## config.mk

```make
export PLATFORM = ihp-sg13g2
export DESIGN_NAME = rf_window_streamer_flat
export DESIGN_NICKNAME = d
export VERILOG_FILES = /design/src/rtl/rf_window_streamer_if.sv /design/src/rtl/rf_window_streamer.sv /design/src/flat_wrapper.sv
export SDC_FILE = /design/constraint.sdc
export NUM_CORES = 2
export LEC_CHECK = 0
export BUFFER_PORTS_ARGS = -buffer_cell sg13g2_buf_2
export CORE_AREA = 20 20 801 804
export DETAILED_ROUTE_END_ITERATION = 12
export DIE_AREA = 0 0 821 824
export GPL_TIMING_DRIVEN = 0
export PLACE_DENSITY = 0.59
export SLEW_MARGIN = 10
export SYNTH_ARGS = -nofsm -noshare
export SYNTH_HDL_FRONTEND = slang
export SYNTH_SLANG_ARGS = --single-unit
```

## constraint.sdc

```tcl
create_clock -name clk -period 2.5 [get_ports clk]
set_input_delay 0.25 -clock clk [delete_from_list [all_inputs] [get_ports clk]]
set_output_delay 0.25 -clock clk [all_outputs]
set_load 0.01 [all_outputs]
```

## src/rtl/rf_window_streamer_if.sv

```systemverilog
// Handshake bundle between the image loader, the window streamer and the conv units.
// The streamer sits on the slave side: it is started by, and takes pixels from, the
// environment, and offers windows back to it.
interface rf_window_streamer_if #(
    parameter int DATA_WIDTH = 16,
    parameter int Depth      = 1,
    parameter int Size       = 5
);
    logic                                 start;
    logic                                 pixel_valid;
    logic                                 pixel_ready;
    logic [Depth*DATA_WIDTH-1:0]          pixel_data;
    logic                                 rf_valid;
    logic                                 rf_ready;
    logic [Depth*Size*Size*DATA_WIDTH-1:0] rf_data;
    logic [5:0]                           rf_row;
    logic [5:0]                           rf_col;
    logic                                 frame_done;

    modport slave (
        input  start, pixel_valid, pixel_data, rf_ready,
        output pixel_ready, rf_valid, rf_data, rf_row, rf_col, frame_done
    );

    modport master (
        output start, pixel_valid, pixel_data, rf_ready,
        input  pixel_ready, rf_valid, rf_data, rf_row, rf_col, frame_done
    );
endinterface

```

## src/rtl/rf_window_streamer.sv

```systemverilog
// Streaming receptive-field generator: raster pixels in, Size x Size windows out at a
// configurable stride. Only Size-1 image lines plus one window are kept in flops.
module rf_window_streamer #(
    parameter int DATA_WIDTH = 16,
    parameter int Depth      = 1,
    parameter int Size       = 5,
    parameter int H          = 32,
    parameter int W          = 32,
    parameter int Stride     = 1
) (
    input  logic               clk,
    input  logic               reset,
    rf_window_streamer_if.slave bus
);
    localparam int PW   = Depth*DATA_WIDTH;
    localparam int RFW  = Depth*Size*Size*DATA_WIDTH;
    localparam int NPIX = H*W;
    localparam int OH   = (H-Size)/Stride + 1;
    localparam int OW   = (W-Size)/Stride + 1;
    localparam int RW   = $clog2(H);
    localparam int CW   = $clog2(W);
    localparam int NW   = $clog2(NPIX+1);
    localparam int PHW  = $clog2(Stride+1);

    localparam logic [1:0] S_IDLE   = 2'd0;
    localparam logic [1:0] S_STREAM = 2'd1;
    localparam logic [1:0] S_DONE   = 2'd2;

    localparam logic [CW-1:0]  COL_LAST  = CW'(W-1);
    localparam logic [CW-1:0]  COL_FIRST = CW'(Size-1);
    localparam logic [RW-1:0]  ROW_FIRST = RW'(Size-1);
    localparam logic [NW-1:0]  PIX_TOTAL = NW'(NPIX);
    localparam logic [PHW-1:0] PH_LAST   = PHW'(Stride-1);
    localparam logic [5:0]     OROW_LAST = 6'(OH-1);
    localparam logic [5:0]     OCOL_LAST = 6'(OW-1);

    logic [1:0]     state;
    logic [RW-1:0]  in_row;
    logic [CW-1:0]  in_col;
    logic [NW-1:0]  in_count;
    logic [PHW-1:0] row_ph, col_ph;     // position within the stride, 0 = window anchor
    logic [5:0]     out_row, out_col;   // output-map coordinates of the next window

    logic [PW-1:0]  lb      [Size-1][W];  // lb[0] holds the oldest line
    logic [PW-1:0]  win     [Size][Size];
    logic [PW-1:0]  win_nx  [Size][Size];
    logic [PW-1:0]  col_new [Size];
    logic [RFW-1:0] rf_data_nx;

    logic           rf_valid_q;
    logic [RFW-1:0] rf_data_q;
    logic [5:0]     rf_row_q, rf_col_q;

    logic go, pixel_ready, accept, row_ok, col_ok, emit, last_hs;

    assign go          = (state == S_IDLE) && bus.start;
    assign pixel_ready = (state == S_STREAM) && (in_count < PIX_TOTAL) &&
                         (!rf_valid_q || bus.rf_ready);
    assign accept      = bus.pixel_valid && pixel_ready;
    assign row_ok      = (in_row >= ROW_FIRST) && (row_ph == '0);
    assign col_ok      = (in_col >= COL_FIRST) && (col_ph == '0);
    assign emit        = accept && row_ok && col_ok;
    assign last_hs     = rf_valid_q && bus.rf_ready &&
                         (rf_row_q == OROW_LAST) && (rf_col_q == OCOL_LAST);

    assign bus.pixel_ready = pixel_ready;
    assign bus.rf_valid    = rf_valid_q;
    assign bus.rf_data     = rf_data_q;
    assign bus.rf_row      = rf_row_q;
    assign bus.rf_col      = rf_col_q;
    assign bus.frame_done  = (state == S_DONE);

    // Column entering the window: stored lines on top, incoming pixel at the bottom.
    always_comb begin
        for (int r = 0; r < Size-1; r++) col_new[r] = lb[r][in_col];
        col_new[Size-1] = bus.pixel_data;
    end

    // Window after shifting one column left and inserting the new column on the right.
    always_comb begin
        for (int r = 0; r < Size; r++) begin
            for (int c = 0; c < Size-1; c++) win_nx[r][c] = win[r][c+1];
            win_nx[r][Size-1] = col_new[r];
        end
    end

    // Flatten the shifted window into the (ch, r, c) output ordering.
    always_comb begin
        rf_data_nx = '0;
        for (int ch = 0; ch < Depth; ch++)
            for (int r = 0; r < Size; r++)
                for (int c = 0; c < Size; c++)
                    rf_data_nx[(ch*Size*Size + r*Size + c)*DATA_WIDTH +: DATA_WIDTH] =
                        win_nx[r][c][ch*DATA_WIDTH +: DATA_WIDTH];
    end

    // Line buffers and window shift on each accepted pixel; contents need no reset.
    always_ff @(posedge clk) begin
        if (accept) begin
            for (int k = 0; k < Size-2; k++) lb[k][in_col] <= lb[k+1][in_col];
            lb[Size-2][in_col] <= bus.pixel_data;
            for (int r = 0; r < Size; r++)
                for (int c = 0; c < Size; c++)
                    win[r][c] <= win_nx[r][c];
        end
    end

    // Frame sequencing and the output window register.
    always_ff @(posedge clk) begin
        if (reset) begin
            state      <= S_IDLE;
            rf_valid_q <= 1'b0;
            rf_data_q  <= '0;
            rf_row_q   <= '0;
            rf_col_q   <= '0;
        end else begin
            case (state)
                S_IDLE:   if (bus.start) state <= S_STREAM;
                S_STREAM: if (last_hs) state <= S_DONE;
                S_DONE:   state <= S_IDLE;
                default:  state <= S_IDLE;
            endcase
            // A qualifying pixel may reload the register in the same edge as a handshake.
            if (emit) begin
                rf_valid_q <= 1'b1;
                rf_data_q  <= rf_data_nx;
                rf_row_q   <= out_row;
                rf_col_q   <= out_col;
            end else if (rf_valid_q && bus.rf_ready) begin
                rf_valid_q <= 1'b0;
            end
        end
    end

    // Raster position, stride phases and output-map coordinates.
    always_ff @(posedge clk) begin
        if (reset || go) begin
            in_row   <= '0;
            in_col   <= '0;
            in_count <= '0;
            row_ph   <= '0;
            col_ph   <= '0;
            out_row  <= '0;
            out_col  <= '0;
        end else if (accept) begin
            in_count <= in_count + NW'(1);
            if (in_col == COL_LAST) begin
                in_col  <= '0;
                col_ph  <= '0;
                out_col <= '0;
                in_row  <= in_row + RW'(1);
                if (in_row >= ROW_FIRST)
                    row_ph <= (row_ph == PH_LAST) ? '0 : row_ph + PHW'(1);
                if (row_ok) out_row <= out_row + 6'd1;
            end else begin
                in_col <= in_col + CW'(1);
                if (in_col >= COL_FIRST)
                    col_ph <= (col_ph == PH_LAST) ? '0 : col_ph + PHW'(1);
                if (col_ok) out_col <= out_col + 6'd1;
            end
        end
    end
endmodule

```

## src/flat_wrapper.sv

```systemverilog
// flat-port wrapper written by rule: the top's interface ports become plain ports
module rf_window_streamer_flat 
#(
    parameter int DATA_WIDTH = 16,
    parameter int Depth      = 1,
    parameter int Size       = 5,
    parameter int H          = 32,
    parameter int W          = 32,
    parameter int Stride     = 1
)
  (clk, reset, bus_start, bus_pixel_valid, bus_pixel_data, bus_rf_ready, bus_pixel_ready, bus_rf_valid, bus_rf_data, bus_rf_row, bus_rf_col, bus_frame_done);
  rf_window_streamer_if #(.DATA_WIDTH(DATA_WIDTH), .Depth(Depth), .Size(Size)) bus_i ();
  input  logic clk;
  input  logic reset;
  input wire logic [$bits(bus_i.start)-1:0] bus_start;
  input wire logic [$bits(bus_i.pixel_valid)-1:0] bus_pixel_valid;
  input wire logic [$bits(bus_i.pixel_data)-1:0] bus_pixel_data;
  input wire logic [$bits(bus_i.rf_ready)-1:0] bus_rf_ready;
  output wire logic [$bits(bus_i.pixel_ready)-1:0] bus_pixel_ready;
  output wire logic [$bits(bus_i.rf_valid)-1:0] bus_rf_valid;
  output wire logic [$bits(bus_i.rf_data)-1:0] bus_rf_data;
  output wire logic [$bits(bus_i.rf_row)-1:0] bus_rf_row;
  output wire logic [$bits(bus_i.rf_col)-1:0] bus_rf_col;
  output wire logic [$bits(bus_i.frame_done)-1:0] bus_frame_done;
  assign bus_i.start = bus_start;
  assign bus_i.pixel_valid = bus_pixel_valid;
  assign bus_i.pixel_data = bus_pixel_data;
  assign bus_i.rf_ready = bus_rf_ready;
  assign bus_pixel_ready = bus_i.pixel_ready;
  assign bus_rf_valid = bus_i.rf_valid;
  assign bus_rf_data = bus_i.rf_data;
  assign bus_rf_row = bus_i.rf_row;
  assign bus_rf_col = bus_i.rf_col;
  assign bus_frame_done = bus_i.frame_done;
  rf_window_streamer #(.DATA_WIDTH(DATA_WIDTH), .Depth(Depth), .Size(Size), .H(H), .W(W), .Stride(Stride)) u_core (.clk(clk), .reset(reset), .bus(bus_i));
endmodule
```

---- After elaboration in Yosys (flattened, before gate mapping) ----
Memories as Yosys holds them, arrays and structs flattened.
Cells that the tools add are included.
storage, ports and cells
  output and inout bits ................... 415
  memory bits (writable) .................. 2448
  memories ................................ 2
  register bits ........................... 450
memories
  memory      depth  bits a word  rd ports  clocked after Yosys merged registers in  wr ports  line                      RTL
  u_core.lb   4      512          4         0                                        4         rf_window_streamer.sv:44  logic [PW-1:0] lb [Size-1][W];
  u_core.win  5      80           5         0                                        5         rf_window_streamer.sv:45  logic [PW-1:0] win [Size][Size];
operators by class
  $add $sub $neg .......................... 7
  eq/ne operators ......................... 7
  reductions and logical operators ........ 25
  multiplexer cells ....................... 29
  bitwise operators ....................... 3
  order comparisons ....................... 5
operator list
  operator                                                                       count
  512-bit 2-to-1 mux                                                             1
  16-bit binary-select mux with 5-bit select                                     4
  16-bit 2-to-1 mux                                                              9
  16-bit demux with 5-bit select                                                 1
  6-bit by 1-bit adder with 6-bit output (second input constant)                 2
  6-bit by 5-bit equality test with 1-bit output (second input constant)         2
  1-bit logical AND                                                              12
  6-bit 2-to-1 mux                                                               2
  11-bit by 1-bit adder with 11-bit output (second input constant)               1
  11-bit less-than comparator (second input constant)                            1
  5-bit by 1-bit adder with 5-bit output (second input constant)                 2
  5-bit by 3-bit >= comparator with 1-bit output (second input constant)         2
  1-bit 2-to-1 mux                                                               8
  2-bit AND reduction                                                            4
  6-bit >= comparator (second input constant)                                    1
  6-bit by 1-bit less-than comparator with 1-bit output (second input constant)  1
  5-bit NOT with 6-bit output                                                    1
  3-bit AND reduction                                                            2
  2-bit nonzero test                                                             3
  5-bit equality test (second input constant)                                    1
  5-bit 2-to-1 mux                                                               1
  2-bit 2-to-1 mux                                                               2
  2-bit one-hot mux with 2 select lines                                          1
  1-bit adder (second input constant)                                            2
  8 further kinds                                                                10

---- Longest topological paths before layout ----
  depth after elaboration ................. 7
  gate-level depth with buffers ........... 12
  gate-level depth less buffers ........... 5

---- Worst setup path after synthesis ----
OpenSTA, ideal clock, no wires.
  kind .................................... input port to flip-flop
  from .................................... input port bus_rf_ready
  to ...................................... memory u_core.lb[3][307] (netlist name)
  cell stages on the path ................. 10
  data arrival time ....................... 1283 ps
  setup slack ............................. 1095 ps
  library setup time ...................... 122 ps
  path buffers ............................ 6
  cells stage by stage .................... nand2b_1 -> buf_2 -> and4_1 -> buf_8 -> buf_8 -> and4_1 -> buf_4 -> buf_8 -> buf_8 -> mux2_1
RTL lines
  item             line                      RTL
  start, declared  flat_wrapper.sv:18        input wire logic [$bits(bus_i.rf_ready)-1:0] bus_rf_ready;
  end, declared    rf_window_streamer.sv:44

==> impl_metrics.py <==
metrics = {
    "routing": {
        "ant_nets": 0,
        "drt_pre_antenna_iters": 5,
        "via_per_inst": 6.77,
        "metal3WireLength_um": 440000,
        "routed-wl-metal4_um": 107000,
        "route.detailed.wl_per_inst_um": 57.4,
        "drt_drc_violations_left": 0,
        "first_iter_violations": 11900,
        "drt-total-wl_um": 954000,
        "via_count": 113000,
        "drt-metal2-wl_um": 385000,
    },
    "outcome": {
        "violations": "fanout limit, setup timing",
        "run_status": "finished with violations",
    },
    "finish": {
        "syn2layout_area_growth_pct": 24.7,
        "layout.nets": 16600,
        "layout-drive-gt1-share": 0.164,
        "layout.cells.most_common_list": "2816 x sg13g2_tiehi, 2814 x sg13g2_dfrbpq_1, 1753 x sg13g2_mux2_1",
        "layout_commonest_cell": "sg13g2_tiehi",
        "finish.instance_area_mm2": 0.304,
        "final_util": 0.499,
        "layoutNonFillerInstCount": 16600,
    },
    "worst_setup_path": {
        "timing.critical_path.arrival_ns": 3.04,
        "crit_fanout": 8,
        "reg2reg_setup_slack_ns": -0.16,
        "cp-start-kind": "register",
        "launch_point_of_the_worst_reg_to_reg_path": "u_core.in_col[2]$_SDFFE_PP0P_",
        "ff2ff_path_depth": 15,
        "worst_ep_required_time_ns": 2.88,
        "crit_type": "register to register",
        "rr_endpoint": "u_core.lb[0][217]$_DFFE_PP_",
        "critPathLaunch": "u_core.in_col[2]$_SDFFE_PP0P_",
        "cp-end-kind": "register",
        "cp-endpoint": "u_core.lb[0][217]$_DFFE_PP_",
    },
    "floorplan": {
        "floorplan.die_area_mm2": 0.677,
        "initial_core_util": 0.400,
        "die_height_um": 824,
        "boundaryPins": 436,
        "core.rowCount": 206,
        "core_region_area_mm2": 0.608,
        "n_tap_cell": 0,
        "die_w_um": 821,
    },
    "power_and_ir_drop": {
        "leakage_nw": 21300,
        "clock_power_share": 0.345,
        "switching_share": 0.189,
        "power.combinational.fraction": 0.098,
        "internal_power_mw": 96.4,
        "total_switching_power_mw": 22.5,
        "pwr-share-seq": 0.557,
        "power_per_standard_cell_area_mw_per_mm2": 392,
        "max-vdd-ir-drop_v": 0.0171,
    },
    "global_routing": {
        "global_route.usage.total": 0.174,
        "grt.overflow.total": 0,
        "grt_pass1_wl_um": 1210000,
        "first_global_vias": 107000,
        "grt_start_max_net_pins": 17,
        "antenna_violations_before_repair": 40,
    },
    "sta": {
        "fin_crit_sh": 1.06,
        "timing.clock.skew_ns": 0.0399,
        "timing.max_slew.rel_slack": 0.713,
        "finalSetupViolations": 57,
        "drv_slew": 0,
        "setup_total_negative_slack_ns": -4.83,
        "rsz0062_at_grt": "true",
        "maxClockFrequency_mhz": 376,
        "finalWorstSetupSlack_ns": -0.157,
        "max_slew.worst_pin.slew_ns": 0.720,
        "layout_min_cycle_time_ns": 2.66,
        "timing_hold_violations_final": 0,
        "number_of_max_fanout_violations_in_the_final_report": 8,
    },
    "job": {
        "maxCapViolations": 0,
    },
    "placed_design": {
        "placedCellCount": 16000,
        "final_weighted_congestion_in_routability_driven_placement": 0.580,
        "dpl_cell_area_mm2": 0.275,
        "final_hpwl_from_detailed_placement_um": 768000,
        "io_buffer_count": 418,
    },
    "clocking": {
        "cts_tree": "done",
        "clk-insertion-delay-late_ns": 0.54,
        "clk_transition_reported_paths_ns": 0.03,
        "cts_buffers": 421,
        "cts_num_sinks": 2816,
        "number_of_h_tree_branching_levels": 6,
        "clk_root_buffer_cell": "sg13g2_buf_16",
        "clock_path_buffers": 4,
    },
    "synthesis": {
        "post_synthesis_register_bit_count": 2816,
        "post_synthesis_cell_area_mm2": 0.243,
        "post_synth.cell_area_avg_um2": 20.7,
        "yosys_warnings": 1,
        "synth_largest_area_cell": "sg13g2_dfrbpq_1",
        "syn_inst": 11800,
        "yosysSeqAreaShare": 0.567,
        "ys.flop_type": "sg13g2_dfrbpq_1",
        "ys_types": 35,
        "post-synth-top-area-fraction": 0.567,
        "post_synth_main_area_contributors": "sg13g2_dfrbpq_1 57%, sg13g2_mux2_1 13%, sg13g2_buf_8 5.3%",
    },
    "hold_path": {
        "hold_class": "primary input to register",
        "holdPathStages": 3,
    },
}
-- final cells by class --
class / instances / area (µm²)
plain buffers: 1253 / 23000
flip-flops and latches: 2816 / 138000
repair buffers: 1588 / 17900
inverters: 10 / 67.1
multi-input cells: 7684 / 83600
clock buffers: 453 / 20500
fillers: 33400 / 304000
tie cells: 2816 / 20400
diodes: 18 / 98.0
-- how the worst min path moves through the flow --
| stage | from | to | slack (ns) |
|---|---|---|---|
| after floorplan | u_core.in_count[10]$_SDFFE_PP0P_ | u_core.in_count[10]$_SDFFE_PP0P_ | 0.26 |
| after global placement | u_core.lb[1][429]$_DFFE_PP_ | u_core.lb[1][429]$_DFFE_PP_ | 0.27 |
| after detailed placement | u_core.lb[2][418]$_DFFE_PP_ | u_core.lb[2][418]$_DFFE_PP_ | 0.28 |
| after CTS | bus_pixel_data[9] | u_core.bus.rf_data[393]$_SDFFE_PP0P_ | 0.008 |
| after global routing | bus_pixel_data[9] | u_core.bus.rf_data[393]$_SDFFE_PP0P_ | 0.02 |
| final | bus_pixel_data[9] | u_core.bus.rf_data[393]$_SDFFE_PP0P_ | 0.22 |
-- repair_timing --
action / CTS / global route
resized for setup: 750 / 388
endpoints found under the setup margin: 2091 / 1061
endpoints found under the hold margin: 53 / 0
hold buffers: 17 / 0
setup buffers: 64 / 57
pin swaps: 82 / 93
-- sequential cells by signal (all words and copies together) (netlist names) --
| register | flops |
|---|---|
| u_core.out_col | 6 |
| u_core.in_count | 11 |
| u_core.bus.rf_data | 400 |
| u_core.bus.rf_col | 6 |
| u_core.state | 2 |
| u_core.win | 320 |
| u_core.lb | 2048 |
| u_core.in_col | 5 |
| u_core.in_row | 5 |
| u_core.bus.rf_row | 6 |
| u_core.bus.rf_valid | 1 |
| u_core.out_row | 6 |
-- cells by family after synthesis --
kind of cell           Yosys count  share of synthesized area
buffers and inverters         1264                     0.0908
XOR/XNOR                        28                    0.00167
AO/OA/AOI/OAI                 2096                     0.0782
AND/OR/NAND/NOR               3768                      0.129
other                            1                  0.0000298
multiplexers                  1792                      0.134
flip-flops                    2816                      0.567
-- cells in the mapped netlist (15+ instances only) --
cell             count
sg13g2_nand2_1    1604
sg13g2_nor4_2       78
sg13g2_o21ai_1     852
sg13g2_buf_8       542
sg13g2_buf_2       201
sg13g2_buf_4       344
sg13g2_nand3_1     915
sg13g2_nand4_1     270
sg13g2_buf_16       32
sg13g2_mux2_1     1792
sg13g2_a21oi_1    1235
sg13g2_buf_1       135
sg13g2_dfrbpq_1   2816
sg13g2_xnor2_1      15
sg13g2_nor2_1      846
-- power by group through the flow --
stage / Combinational, mW / Clock, mW / Sequential [mW]
3_3_place_gp: 8.97 / 0 / 66.7
5_1_grt: 12.1 / 42.0 / 66.5
3_5_place_dp: 9.63 / 0 / 66.8
6_report: 11.6 / 41.0 / 66.2
2_1_floorplan: 6.01 / 0 / 66.1
4_1_cts: 10.5 / 40.5 / 66.3
-- worst max-delay path, stage by stage (launching register included) --
cell and delay (ns):
sg13g2_dfrbpq_1 0.18, sg13g2_buf_8 0.08, sg13g2_buf_4 0.11, sg13g2_nor2_1 0.07, sg13g2_buf_8 0.10, sg13g2_buf_8 0.09
sg13g2_buf_8 0.11, sg13g2_buf_16 0.10, sg13g2_buf_8 0.12, sg13g2_nand3_1 0.07, sg13g2_nand4_1 0.39, sg13g2_nor4_2 0.61
sg13g2_buf_8 0.26, sg13g2_buf_16 0.10, sg13g2_buf_16 0.08, sg13g2_a21oi_2 0.05
-- metrics by stage --
| stage | hold slack, ns | setup slack [ns] | power, mW |
|---|---|---|---|
| 3_5_place_dp | 0.275 | -1.75 | 76.4 |
| 6_report | 0.223 | -0.157 | 119 |
| 5_1_grt | 0.0190 | -0.138 | 121 |
| 4_1_cts | 0.00838 | -0.132 | 117 |
| 3_3_place_gp | 0.270 | -0.155 | 75.7 |
| 2_1_floorplan | 0.262 | 1.10 | 72.1 |
-- per-layer routing --
layer	vias up	part of all wire	global-route usage
Metal1	49900	-	-
Metal2	54400	0.40	0.356
Metal3	7369	0.46	0.295
Metal4	1025	0.11	0.0402
Metal5	-	0.023	0.0106
(Power assumes the default switching activity.)
